$ cat src/rtl/div_iter_if.sv
// ============================================================================
//  Module      : div_iter_if
//  Description : Request/result bundle for the iterative divider. The flush
//                line exists only when DIV_FLUSH_EN is defined.
//  Revision    : 1.0 - initial release
// ============================================================================
`default_nettype none

interface div_iter_if #(
    parameter int WIDTH = 32
);
    logic             start;
    logic             sign;
    logic [WIDTH-1:0] iDividend;
    logic [WIDTH-1:0] iDivisor;
`ifdef DIV_FLUSH_EN
    logic             flush;
`endif
    logic             busy;
    logic             done;
    logic [WIDTH-1:0] oQ;
    logic [WIDTH-1:0] oR;
    logic             oDivZero;

    modport master (
`ifdef DIV_FLUSH_EN
        output flush,
`endif
        output start, sign, iDividend, iDivisor,
        input  busy, done, oQ, oR, oDivZero
    );

    modport slave (
`ifdef DIV_FLUSH_EN
        input  flush,
`endif
        input  start, sign, iDividend, iDivisor,
        output busy, done, oQ, oR, oDivZero
    );
endinterface

`default_nettype wire

$ cat src/rtl/div_iter.sv
// ============================================================================
//  Module      : div_iter
//  Description : Multi-cycle restoring divider, signed/unsigned, WIDTH+1
//                cycle latency. Optional cancel input under DIV_FLUSH_EN.
//  Revision    : 1.0 - initial release
// ============================================================================
`default_nettype none

module div_iter #(
    parameter int WIDTH = 32
) (
    input  wire logic   clk,
    input  wire logic   rst,
    div_iter_if.slave   bus
);
    localparam int         c_CW   = (WIDTH > 2) ? $clog2(WIDTH) : 1;
    localparam logic [1:0] c_IDLE = 2'd0;
    localparam logic [1:0] c_RUN  = 2'd1;
    localparam logic [1:0] c_FIX  = 2'd2;

    logic [1:0]       r_state;
    logic [c_CW-1:0]  r_cnt;
    logic [WIDTH-1:0] r_quo;
    logic [WIDTH-1:0] r_rem;
    logic [WIDTH-1:0] r_div;
    logic [WIDTH-1:0] r_dvd;
    logic             r_negq;
    logic             r_negr;
    logic             r_dz;
    logic [WIDTH-1:0] r_oq;
    logic [WIDTH-1:0] r_or;
    logic             r_odz;
    logic             r_done;

    logic             w_flush;
    logic             w_a_neg;
    logic             w_b_neg;
    logic [WIDTH-1:0] w_a_mag;
    logic [WIDTH-1:0] w_b_mag;
    logic [WIDTH:0]   w_shift;
    logic [WIDTH:0]   w_diff;
    logic             w_ge;
    logic [WIDTH-1:0] w_q_fix;
    logic [WIDTH-1:0] w_r_fix;

`ifdef DIV_FLUSH_EN
    assign w_flush = bus.flush;
`else
    assign w_flush = 1'b0;
`endif

    // Negating the most-negative value wraps to itself, which is still the
    // correct unsigned magnitude 2^(WIDTH-1).
    assign w_a_neg = bus.sign & bus.iDividend[WIDTH-1];
    assign w_b_neg = bus.sign & bus.iDivisor[WIDTH-1];
    assign w_a_mag = w_a_neg ? -bus.iDividend : bus.iDividend;
    assign w_b_mag = w_b_neg ? -bus.iDivisor  : bus.iDivisor;

    assign w_shift = {r_rem, r_quo[WIDTH-1]};
    assign w_diff  = w_shift - {1'b0, r_div};
    assign w_ge    = ~w_diff[WIDTH];

    assign w_q_fix = r_dz ? {WIDTH{1'b1}} : (r_negq ? -r_quo : r_quo);
    assign w_r_fix = r_dz ? r_dvd         : (r_negr ? -r_rem : r_rem);

    always_ff @(posedge clk) begin
        if (rst) begin
            r_state <= c_IDLE;
            r_cnt   <= '0;
            r_quo   <= '0;
            r_rem   <= '0;
            r_div   <= '0;
            r_dvd   <= '0;
            r_negq  <= 1'b0;
            r_negr  <= 1'b0;
            r_dz    <= 1'b0;
            r_oq    <= '0;
            r_or    <= '0;
            r_odz   <= 1'b0;
            r_done  <= 1'b0;
        end else begin
            r_done <= 1'b0;
            case (r_state)
                c_IDLE: begin
                    if (bus.start && !w_flush) begin
                        r_state <= c_RUN;
                        r_cnt   <= c_CW'(WIDTH - 1);
                        r_quo   <= w_a_mag;
                        r_rem   <= '0;
                        r_div   <= w_b_mag;
                        r_dvd   <= bus.iDividend;
                        r_negq  <= w_a_neg ^ w_b_neg;
                        r_negr  <= w_a_neg;
                        r_dz    <= (bus.iDivisor == '0);
                    end
                end
                c_RUN: begin
                    if (w_flush) begin
                        r_state <= c_IDLE;
                        r_cnt   <= '0;
                    end else begin
                        r_rem <= w_ge ? w_diff[WIDTH-1:0] : w_shift[WIDTH-1:0];
                        r_quo <= {r_quo[WIDTH-2:0], w_ge};
                        if (r_cnt == '0) begin
                            r_state <= c_FIX;
                        end else begin
                            r_cnt <= r_cnt - 1'b1;
                        end
                    end
                end
                c_FIX: begin
                    r_state <= c_IDLE;
                    if (!w_flush) begin
                        r_oq   <= w_q_fix;
                        r_or   <= w_r_fix;
                        r_odz  <= r_dz;
                        r_done <= 1'b1;
                    end
                end
                default: begin
                    r_state <= c_IDLE;
                end
            endcase
        end
    end

    assign bus.busy     = (r_state != c_IDLE);
    assign bus.done     = r_done;
    assign bus.oQ       = r_oq;
    assign bus.oR       = r_or;
    assign bus.oDivZero = r_odz;

endmodule

`default_nettype wire

$ cat src/flat_wrapper.sv
// flat-port wrapper written by rule: the top's interface ports become plain ports
module div_iter_flat 
#(
    parameter int WIDTH = 32
)
  (clk, rst, bus_start, bus_sign, bus_iDividend, bus_iDivisor, bus_busy, bus_done, bus_oQ, bus_oR, bus_oDivZero);
  div_iter_if #(.WIDTH(WIDTH)) bus_i ();
  input  wire logic clk;
  input  wire logic rst;
  input wire logic [$bits(bus_i.start)-1:0] bus_start;
  input wire logic [$bits(bus_i.sign)-1:0] bus_sign;
  input wire logic [$bits(bus_i.iDividend)-1:0] bus_iDividend;
  input wire logic [$bits(bus_i.iDivisor)-1:0] bus_iDivisor;
  output wire logic [$bits(bus_i.busy)-1:0] bus_busy;
  output wire logic [$bits(bus_i.done)-1:0] bus_done;
  output wire logic [$bits(bus_i.oQ)-1:0] bus_oQ;
  output wire logic [$bits(bus_i.oR)-1:0] bus_oR;
  output wire logic [$bits(bus_i.oDivZero)-1:0] bus_oDivZero;
  assign bus_i.start = bus_start;
  assign bus_i.sign = bus_sign;
  assign bus_i.iDividend = bus_iDividend;
  assign bus_i.iDivisor = bus_iDivisor;
  assign bus_busy = bus_i.busy;
  assign bus_done = bus_i.done;
  assign bus_oQ = bus_i.oQ;
  assign bus_oR = bus_i.oR;
  assign bus_oDivZero = bus_i.oDivZero;
  div_iter #(.WIDTH(WIDTH)) u_core (.clk(clk), .rst(rst), .bus(bus_i));
endmodule
$ cat config.mk
export PLATFORM = ihp-sg13g2
export DESIGN_NAME = div_iter_flat
export DESIGN_NICKNAME = d
export VERILOG_FILES = /design/src/rtl/div_iter_if.sv /design/src/rtl/div_iter.sv /design/src/flat_wrapper.sv
export SDC_FILE = /design/constraint.sdc
export NUM_CORES = 1
export LEC_CHECK = 0
export ABC_AREA = 1
export BUFFER_PORTS_ARGS = -buffer_cell sg13g2_buf_4
export CAP_MARGIN = 20
export CELL_PAD_IN_SITES_DETAIL_PLACEMENT = 0
export CELL_PAD_IN_SITES_GLOBAL_PLACEMENT = 2
export CORE_MARGIN = 20
export CORE_UTILIZATION = 40
export CTS_BUF_LIST = sg13g2_buf_8
export DETAILED_ROUTE_END_ITERATION = 7
export PLACE_DENSITY_LB_ADDON = 0.1
export SLEW_MARGIN = 10
export SYNTH_ARGS = -nofsm -noshare
export SYNTH_HDL_FRONTEND = slang
export SYNTH_SLANG_ARGS = --single-unit
$ cat constraint.sdc
create_clock -name clk -period 3.4 [get_ports clk]
set_input_delay 0.34 -clock clk [delete_from_list [all_inputs] [get_ports clk]]
set_output_delay 0.34 -clock clk [all_outputs]
set_load 0.005 [all_outputs]
# Yosys cells after proc, flatten, opt, wreduce, memory -nomap -nowiden
# Index checks and enable logic that the tools add are counted.
dict set report classes {
  add_sub_neg 6
  n_eq_ne 5
  n_mux 18
  bitwise 4
  reduce_logical 9
}
# operator n
set ops {}
lappend ops {{$mux 32} 9}
lappend ops {{$neg 32->32} 4}
lappend ops {{$pmux 32 s2} 2}
lappend ops {{$sub 33x32->33} 1}
lappend ops {{$logic_not 32->1} 1}
lappend ops {{$mux 5} 2}
lappend ops {{$pmux 5 s2} 1}
lappend ops {{$reduce_and 2->1} 3}
lappend ops {{$logic_not 5->1} 1}
lappend ops {{$sub 5x1->5 const B} 1}
lappend ops {{$mux 2} 2}
lappend ops {{$ne 2x2->1 const B} 2}
lappend ops {{$pmux 2 s2} 1}
lappend ops {{$reduce_bool 2->1} 2}
lappend ops {{$reduce_and 3->1} 1}
lappend ops {{$and 1x1->1} 2}
lappend ops {{$eq 2x1->1 const B} 1}
lappend ops {{$eq 2x2->1 const B} 1}
lappend ops {{$logic_not 2->1} 1}
lappend ops {{$ne 2x1->1 const B} 1}
lappend ops {{$mux 1} 1}
lappend ops {{$not 1->1} 1}
lappend ops {{$xor 1x1->1} 1}
dict set report totals {
  reg_bits 204
  output_inout_bits 67
  elab_cells 55
}

# Longest topological paths before layout
dict set report depth {
  ltp_word 4
  ltp_mapped 43
  mapped_depth_nobuf 40
}

# Worst setup path after synthesis
# No wires, ideal clock.
dict set report synth_path {
  path_kind {reg2reg}
  startpoint {reg u_core.r_rem[0]}
  endpoint {reg u_core.r_rem[19]}
  setup_ps 123
  arrival_ps 2645
  required_ps 3277
  setup_slack_ps 632
  path_stages_with_launch 44
  path_buffers 3
  synth_period_minus_slack_ps 2768
  cell_sequence {dfrbpq_1 buf_16 inv_8 nand2_2 a21oi_1 nand2_2 nand3_1 nand2_2 nand2_2 nand2_1 nand3_1 nand2_2 nand3_1 nand2_2 nand3_1 nand2_1 nand3_1 nand2_2 (+8 left out) nand2_2 nand2_2 nand2_2 nand2_2 nand2_1 nand2_2 nand2_2 nand2_2 nand2_1 nand2_1 nand2_2 nand2_2 nand2_2 buf_8 buf_8 nor2_1 a21oi_2 a21oi_1}
}
dict set report synth_between {
  elab_chain_cells 3
}
# item line_no
set synth_rtl {}
lappend synth_rtl {{start: declaration} div_iter.sv:24} ;# logic [WIDTH-1:0] r_rem;
lappend synth_rtl {{start signal: assignment} div_iter.sv:102} ;# r_rem <= w_ge ? w_diff[WIDTH-1:0] : w_shift[WIDTH-1:0];
lappend synth_rtl {{$sub 33x32->33} div_iter.sv:60} ;# assign w_diff = w_shift - {1'b0, r_div};
lappend synth_rtl {{$mux 32} div_iter.sv:102}
lappend synth_rtl {{$pmux 32 s2} div_iter.sv:83} ;# case (r_state)
# Every way passes these cells.
# A chain may end at the register's enable or synchronous reset.

# Worst setup path after layout
dict set report layout_path {
  startpoint {reg u_core.r_rem[2]}
  endpoint {reg u_core.r_or[5] (netlist: u_core.bus.oR[5])}
}
dict set report layout_between {
  elab_chain_cells 3
}
# item line_no
set layout_rtl {}
lappend layout_rtl {{$neg 32->32} div_iter.sv:64} ;# assign w_r_fix = r_dz ? r_dvd : (r_negr ? -r_rem : r_rem);
lappend layout_rtl {{$mux 32 (2 in a row)} div_iter.sv:64}
lappend layout_rtl {{end signal: assignment} div_iter.sv:115} ;# r_or <= w_r_fix;
lappend layout_rtl {{end: declaration} div_iter.sv:31} ;# logic [WIDTH-1:0] r_or;
# Every way passes these cells.

==> out/summary.md <==
The flow ran to the end, and the final reports show no timing, DRC or antenna violations. Post-synthesis sequential element count: 204. Largest family of logic cells by synthesized area: compound AO/OA/AOI/OAI gates. IR analysis of the VDD net gives a maximum drop of 9.98 mV. The number of cells on the worst hold path works out to 2. The xor/xnor share of the synthesized area came out at 8.09%. The post-synthesis instance area was 0.0242 mm²; the portion of the post-synthesis area used by sequential elements was 41.3%.

The row count is 64. At the pin with the least slew margin, the transition time is 0.438 ns. The floorplan step defined a die boundary enclosing 0.0818 mm².

The tools report the hold path startpoint as rst. The logs give 0 for the count of final max-slew check failures and 2218 for the count of nets after finishing. The via total after detailed routing was 11688.

After detailed routing, the total wire length is 53600 µm. The initial utilization of the core area, before any placement, comes to 40.7%. TritonCTS built the clock tree. After global routing the overflow that remains totals 0. Setup violations remaining at the end of the flow were counted as 0. The logs give 0 for the number of nets still failing antenna checks after routing and 4 for the count of TritonRoute iterations in the first routing pass.

The tree is rooted in a sg13g2_buf_8. The count of input and output buffers came out at 134. The type of origin of the critical path is a register.

Averaged over all synthesized cells, the footprint is 14.4 µm². The well tap count came out at 0. The library cells used most frequently in the layout, excluding fill and tap cells, are sg13g2_nand2_1 (220), sg13g2_a21oi_1 (220), sg13g2_tiehi (204), sg13g2_dfrbpq_1 (198), sg13g2_buf_1 (194). The startpoint identified for the worst register-to-register timing path is u_core.r_rem[2].

The number of clock buffers added by TritonCTS is 31. The top-level port count came out at 135. The tools report the least setup slack across all paths after layout as 0.116 ns. Of the post-synthesis cell area, the part taken by muxes is 0%.

For the worst setup path, the data required time is 3.55 ns. The worst register-to-register path ends at u_core.bus.oR[5]. The register-to-register setup slack is 0.12 ns.

Power density over cell area: 234 mW/mm². The count of hold-fix buffers inserted at cts is 0, and the tightest slew margin relative to the limit is 82.5%. The repair_antennas step left the layout with diodes totalling 0. The clock latency of the later-clocked register in the worst-skew pair was 0.28 ns. Dominant cell type by count on the critical path: sg13g2_buf_1. The placed wire-length estimate after detailed placement is 43300 µm. After detailed routing, the number of remaining DRC violations is 0. For this design the static power due to leakage is 2030 nW.

Counting every instance in the synthesized netlist gives 1683. The synthesized netlist devotes 19.5% of its cell area to simple gates. The max-fanout violation count was 0. The category of the most critical setup path was register to register. The post-synthesis compound-gate area fraction is 20.9%, and the buffer depth of the longest clock path is 3. The standard cell area after detailed placement came out at 0.0273 mm². The first global-routing pass estimated 80000 µm of wire. After routing the design area is 0.0286 mm². The tools report the number of distinct library cells after synthesis as 33. The count of final hold-check violations was 0; the via density per instance was 5.43. The run gives 1 as the count of warnings emitted by yosys. The clock net in this run drives a total of 204 sinks. The die is 286 µm tall.

The tools report the total routing resource utilization after global routing as 8.34%. The sort of element at the end of the critical path was a register. The worst hold-check path type was input pin to register.

The initial antenna violation count is 0. The synthesis-to-finish area growth was 18.2%; the fraction of the cycle the final worst path needs was 96.6%. The mean routed wirelength per cell was 24.9 µm; the post-placement worst setup slack was -0.0256 ns. In the final layout, the share of cells above drive strength 1 is 17.7%.

For this run, the leading register cell type out of synthesis is sg13g2_dfrbpq_1. The x dimension of the die is 286 µm. The clock-pin slew of the registers on the worst-case setup and hold paths is 0.04 ns. The largest net degree at the start of global routing is 9, and the number of DRC violations after detailed-routing iteration 0 is 485.

For the worst flop-to-flop path, the logic depth is 42. The number of levels the H-tree was split into is 2, and the data arrival time of the critical path is 3.43 ns. The number of global-route vias before repair was 11819.

The worst hold path terminates at u_core.r_quo[23]. The master of the slowest instance on the critical path is sg13g2_dfrbpq_2. In this run the standard cell core region covers 0.0595 mm². The run gives 305 MHz as the maximum achievable frequency. The run gives 0.490 as the routability-driven placement congestion ratio.

The tool flagged a number of max-cap violations equal to 0. The share of the core filled with cells was 48.2%. The clock arrives with 0.0111 ns of skew. Setup repair after global routing could not meet its margin everywhere. The largest driver fanout on the critical path was 4; the delay of the slowest cell on the worst path was 0.21 ns. Adding up every negative setup slack in the final design gives 0 ns.

Post-route minimum period: 3.28 ns.
==> area by class of cell <==
| cell class | count | area (µm²) |
|---|---|---|
| clock inverters | 3 | 18.1 |
| fillers | 3740 | 30800 |
| inverters | 163 | 1010 |
| flip-flops and latches | 204 | 10000 |
| tie cells | 204 | 1480 |
| repair buffers | 339 | 3540 |
| multi-input cells | 1207 | 11800 |
| clock buffers | 33 | 778 |
==> worst max path at each step <==
stage,slack (ns),from,to,cells after the start
4_1_cts,0.14,u_core.r_rem[0],u_core.r_rem[19],41
3_5_place_dp,-0.03,bus_iDividend[2],u_core.r_quo[31],30
2_1_floorplan,0.63,u_core.r_rem[0],u_core.r_rem[19],43
3_3_place_gp,-0.02,bus_iDividend[2],u_core.r_quo[31],30
6_report,0.12,u_core.r_rem[2],u_core.bus.oR[5],42
5_1_grt,-0.18,u_core.r_rem[2],u_core.bus.oR[31],37
==> metal layers <==
metal / track usage, % / vias up / routed length (µm)
Metal1: - / 6416 / -
Metal2: 20.1 / 5138 / 28200
Metal3: 13.8 / 132 / 24300
Metal4: 0.0582 / 2 / 1160
Metal5: 0 / - / 7
==> metrics by stage <==
step	hold WS (ns)	power, mW	instances
after floorplan	0.253	4.88	1886
after global placement	0.265	5.23	2051
after detailed placement	0.266	5.24	2051
after CTS	0.206	6.59	2087
after global routing	0.204	7.06	2153
final	0.236	6.71	2153
==> timing repair <==
item / CTS / global route
setup buffers: 0 / 66
setup endpoints to repair: 0 / 40
resized for setup: 0 / 24
==> kinds of logic (layout without fill, tap and decap cells) <==
logic type	Yosys count	after routing
and+or+nand+nor	559	559
AOI/OAI and AO/OA	513	513
buffers and inverters	271	538
DFF	204	204
xor gates and xnor gates	135	135
other	1	204
==> cells in the mapped netlist (8+ instances only) <==
cell type | number | area (µm²)
sg13g2_nor2b_1 | 8 | 72.6
sg13g2_nand2_2 | 35 | 381
sg13g2_nand2b_1 | 36 | 327
sg13g2_nor3_2 | 13 | 212
sg13g2_buf_1 | 64 | 464
sg13g2_nor2_1 | 141 | 1020
sg13g2_a21oi_1 | 222 | 2010
sg13g2_a21oi_2 | 46 | 668
sg13g2_inv_1 | 127 | 691
sg13g2_xor2_1 | 27 | 392
sg13g2_inv_2 | 27 | 196
sg13g2_buf_8 | 28 | 660
sg13g2_nor2_2 | 43 | 468
sg13g2_xnor2_1 | 108 | 1570
sg13g2_dfrbpq_1 | 204 | 9990
sg13g2_nand3_1 | 43 | 390
sg13g2_buf_4 | 9 | 131
sg13g2_a22oi_1 | 41 | 445
sg13g2_nand2_1 | 223 | 1620
sg13g2_o21ai_1 | 183 | 1660
sg13g2_a21o_1 | 18 | 229
==> worst max-delay path, delay by kind of cell, from the launching register on <==
kind,cells,cell delay (ns)
buf+inv,33,2.19
compound gates,4,0.38
simple gates,5,0.36
flops,1,0.21
==> report_power, final <==
part	internal [mW]	switching, mW
Sequential	3.53	0.144
Combinational	0.690	0.993
Clock	0.718	0.630
Total	4.94	1.77
==> state kept, by name (all words and copies together), names as in the netlist <==
name / cells
u_core.bus.oQ: 32
u_core.bus.oR: 32
u_core.r_div: 32
u_core.r_dvd: 32
u_core.r_quo: 32
u_core.r_rem: 32
u_core.r_cnt: 5
u_core.r_state: 2
u_core.bus.done: 1
u_core.bus.oDivZero: 1
u_core.r_dz: 1
u_core.r_negq: 1
u_core.r_negr: 1
(Power assumes the default switching activity.)
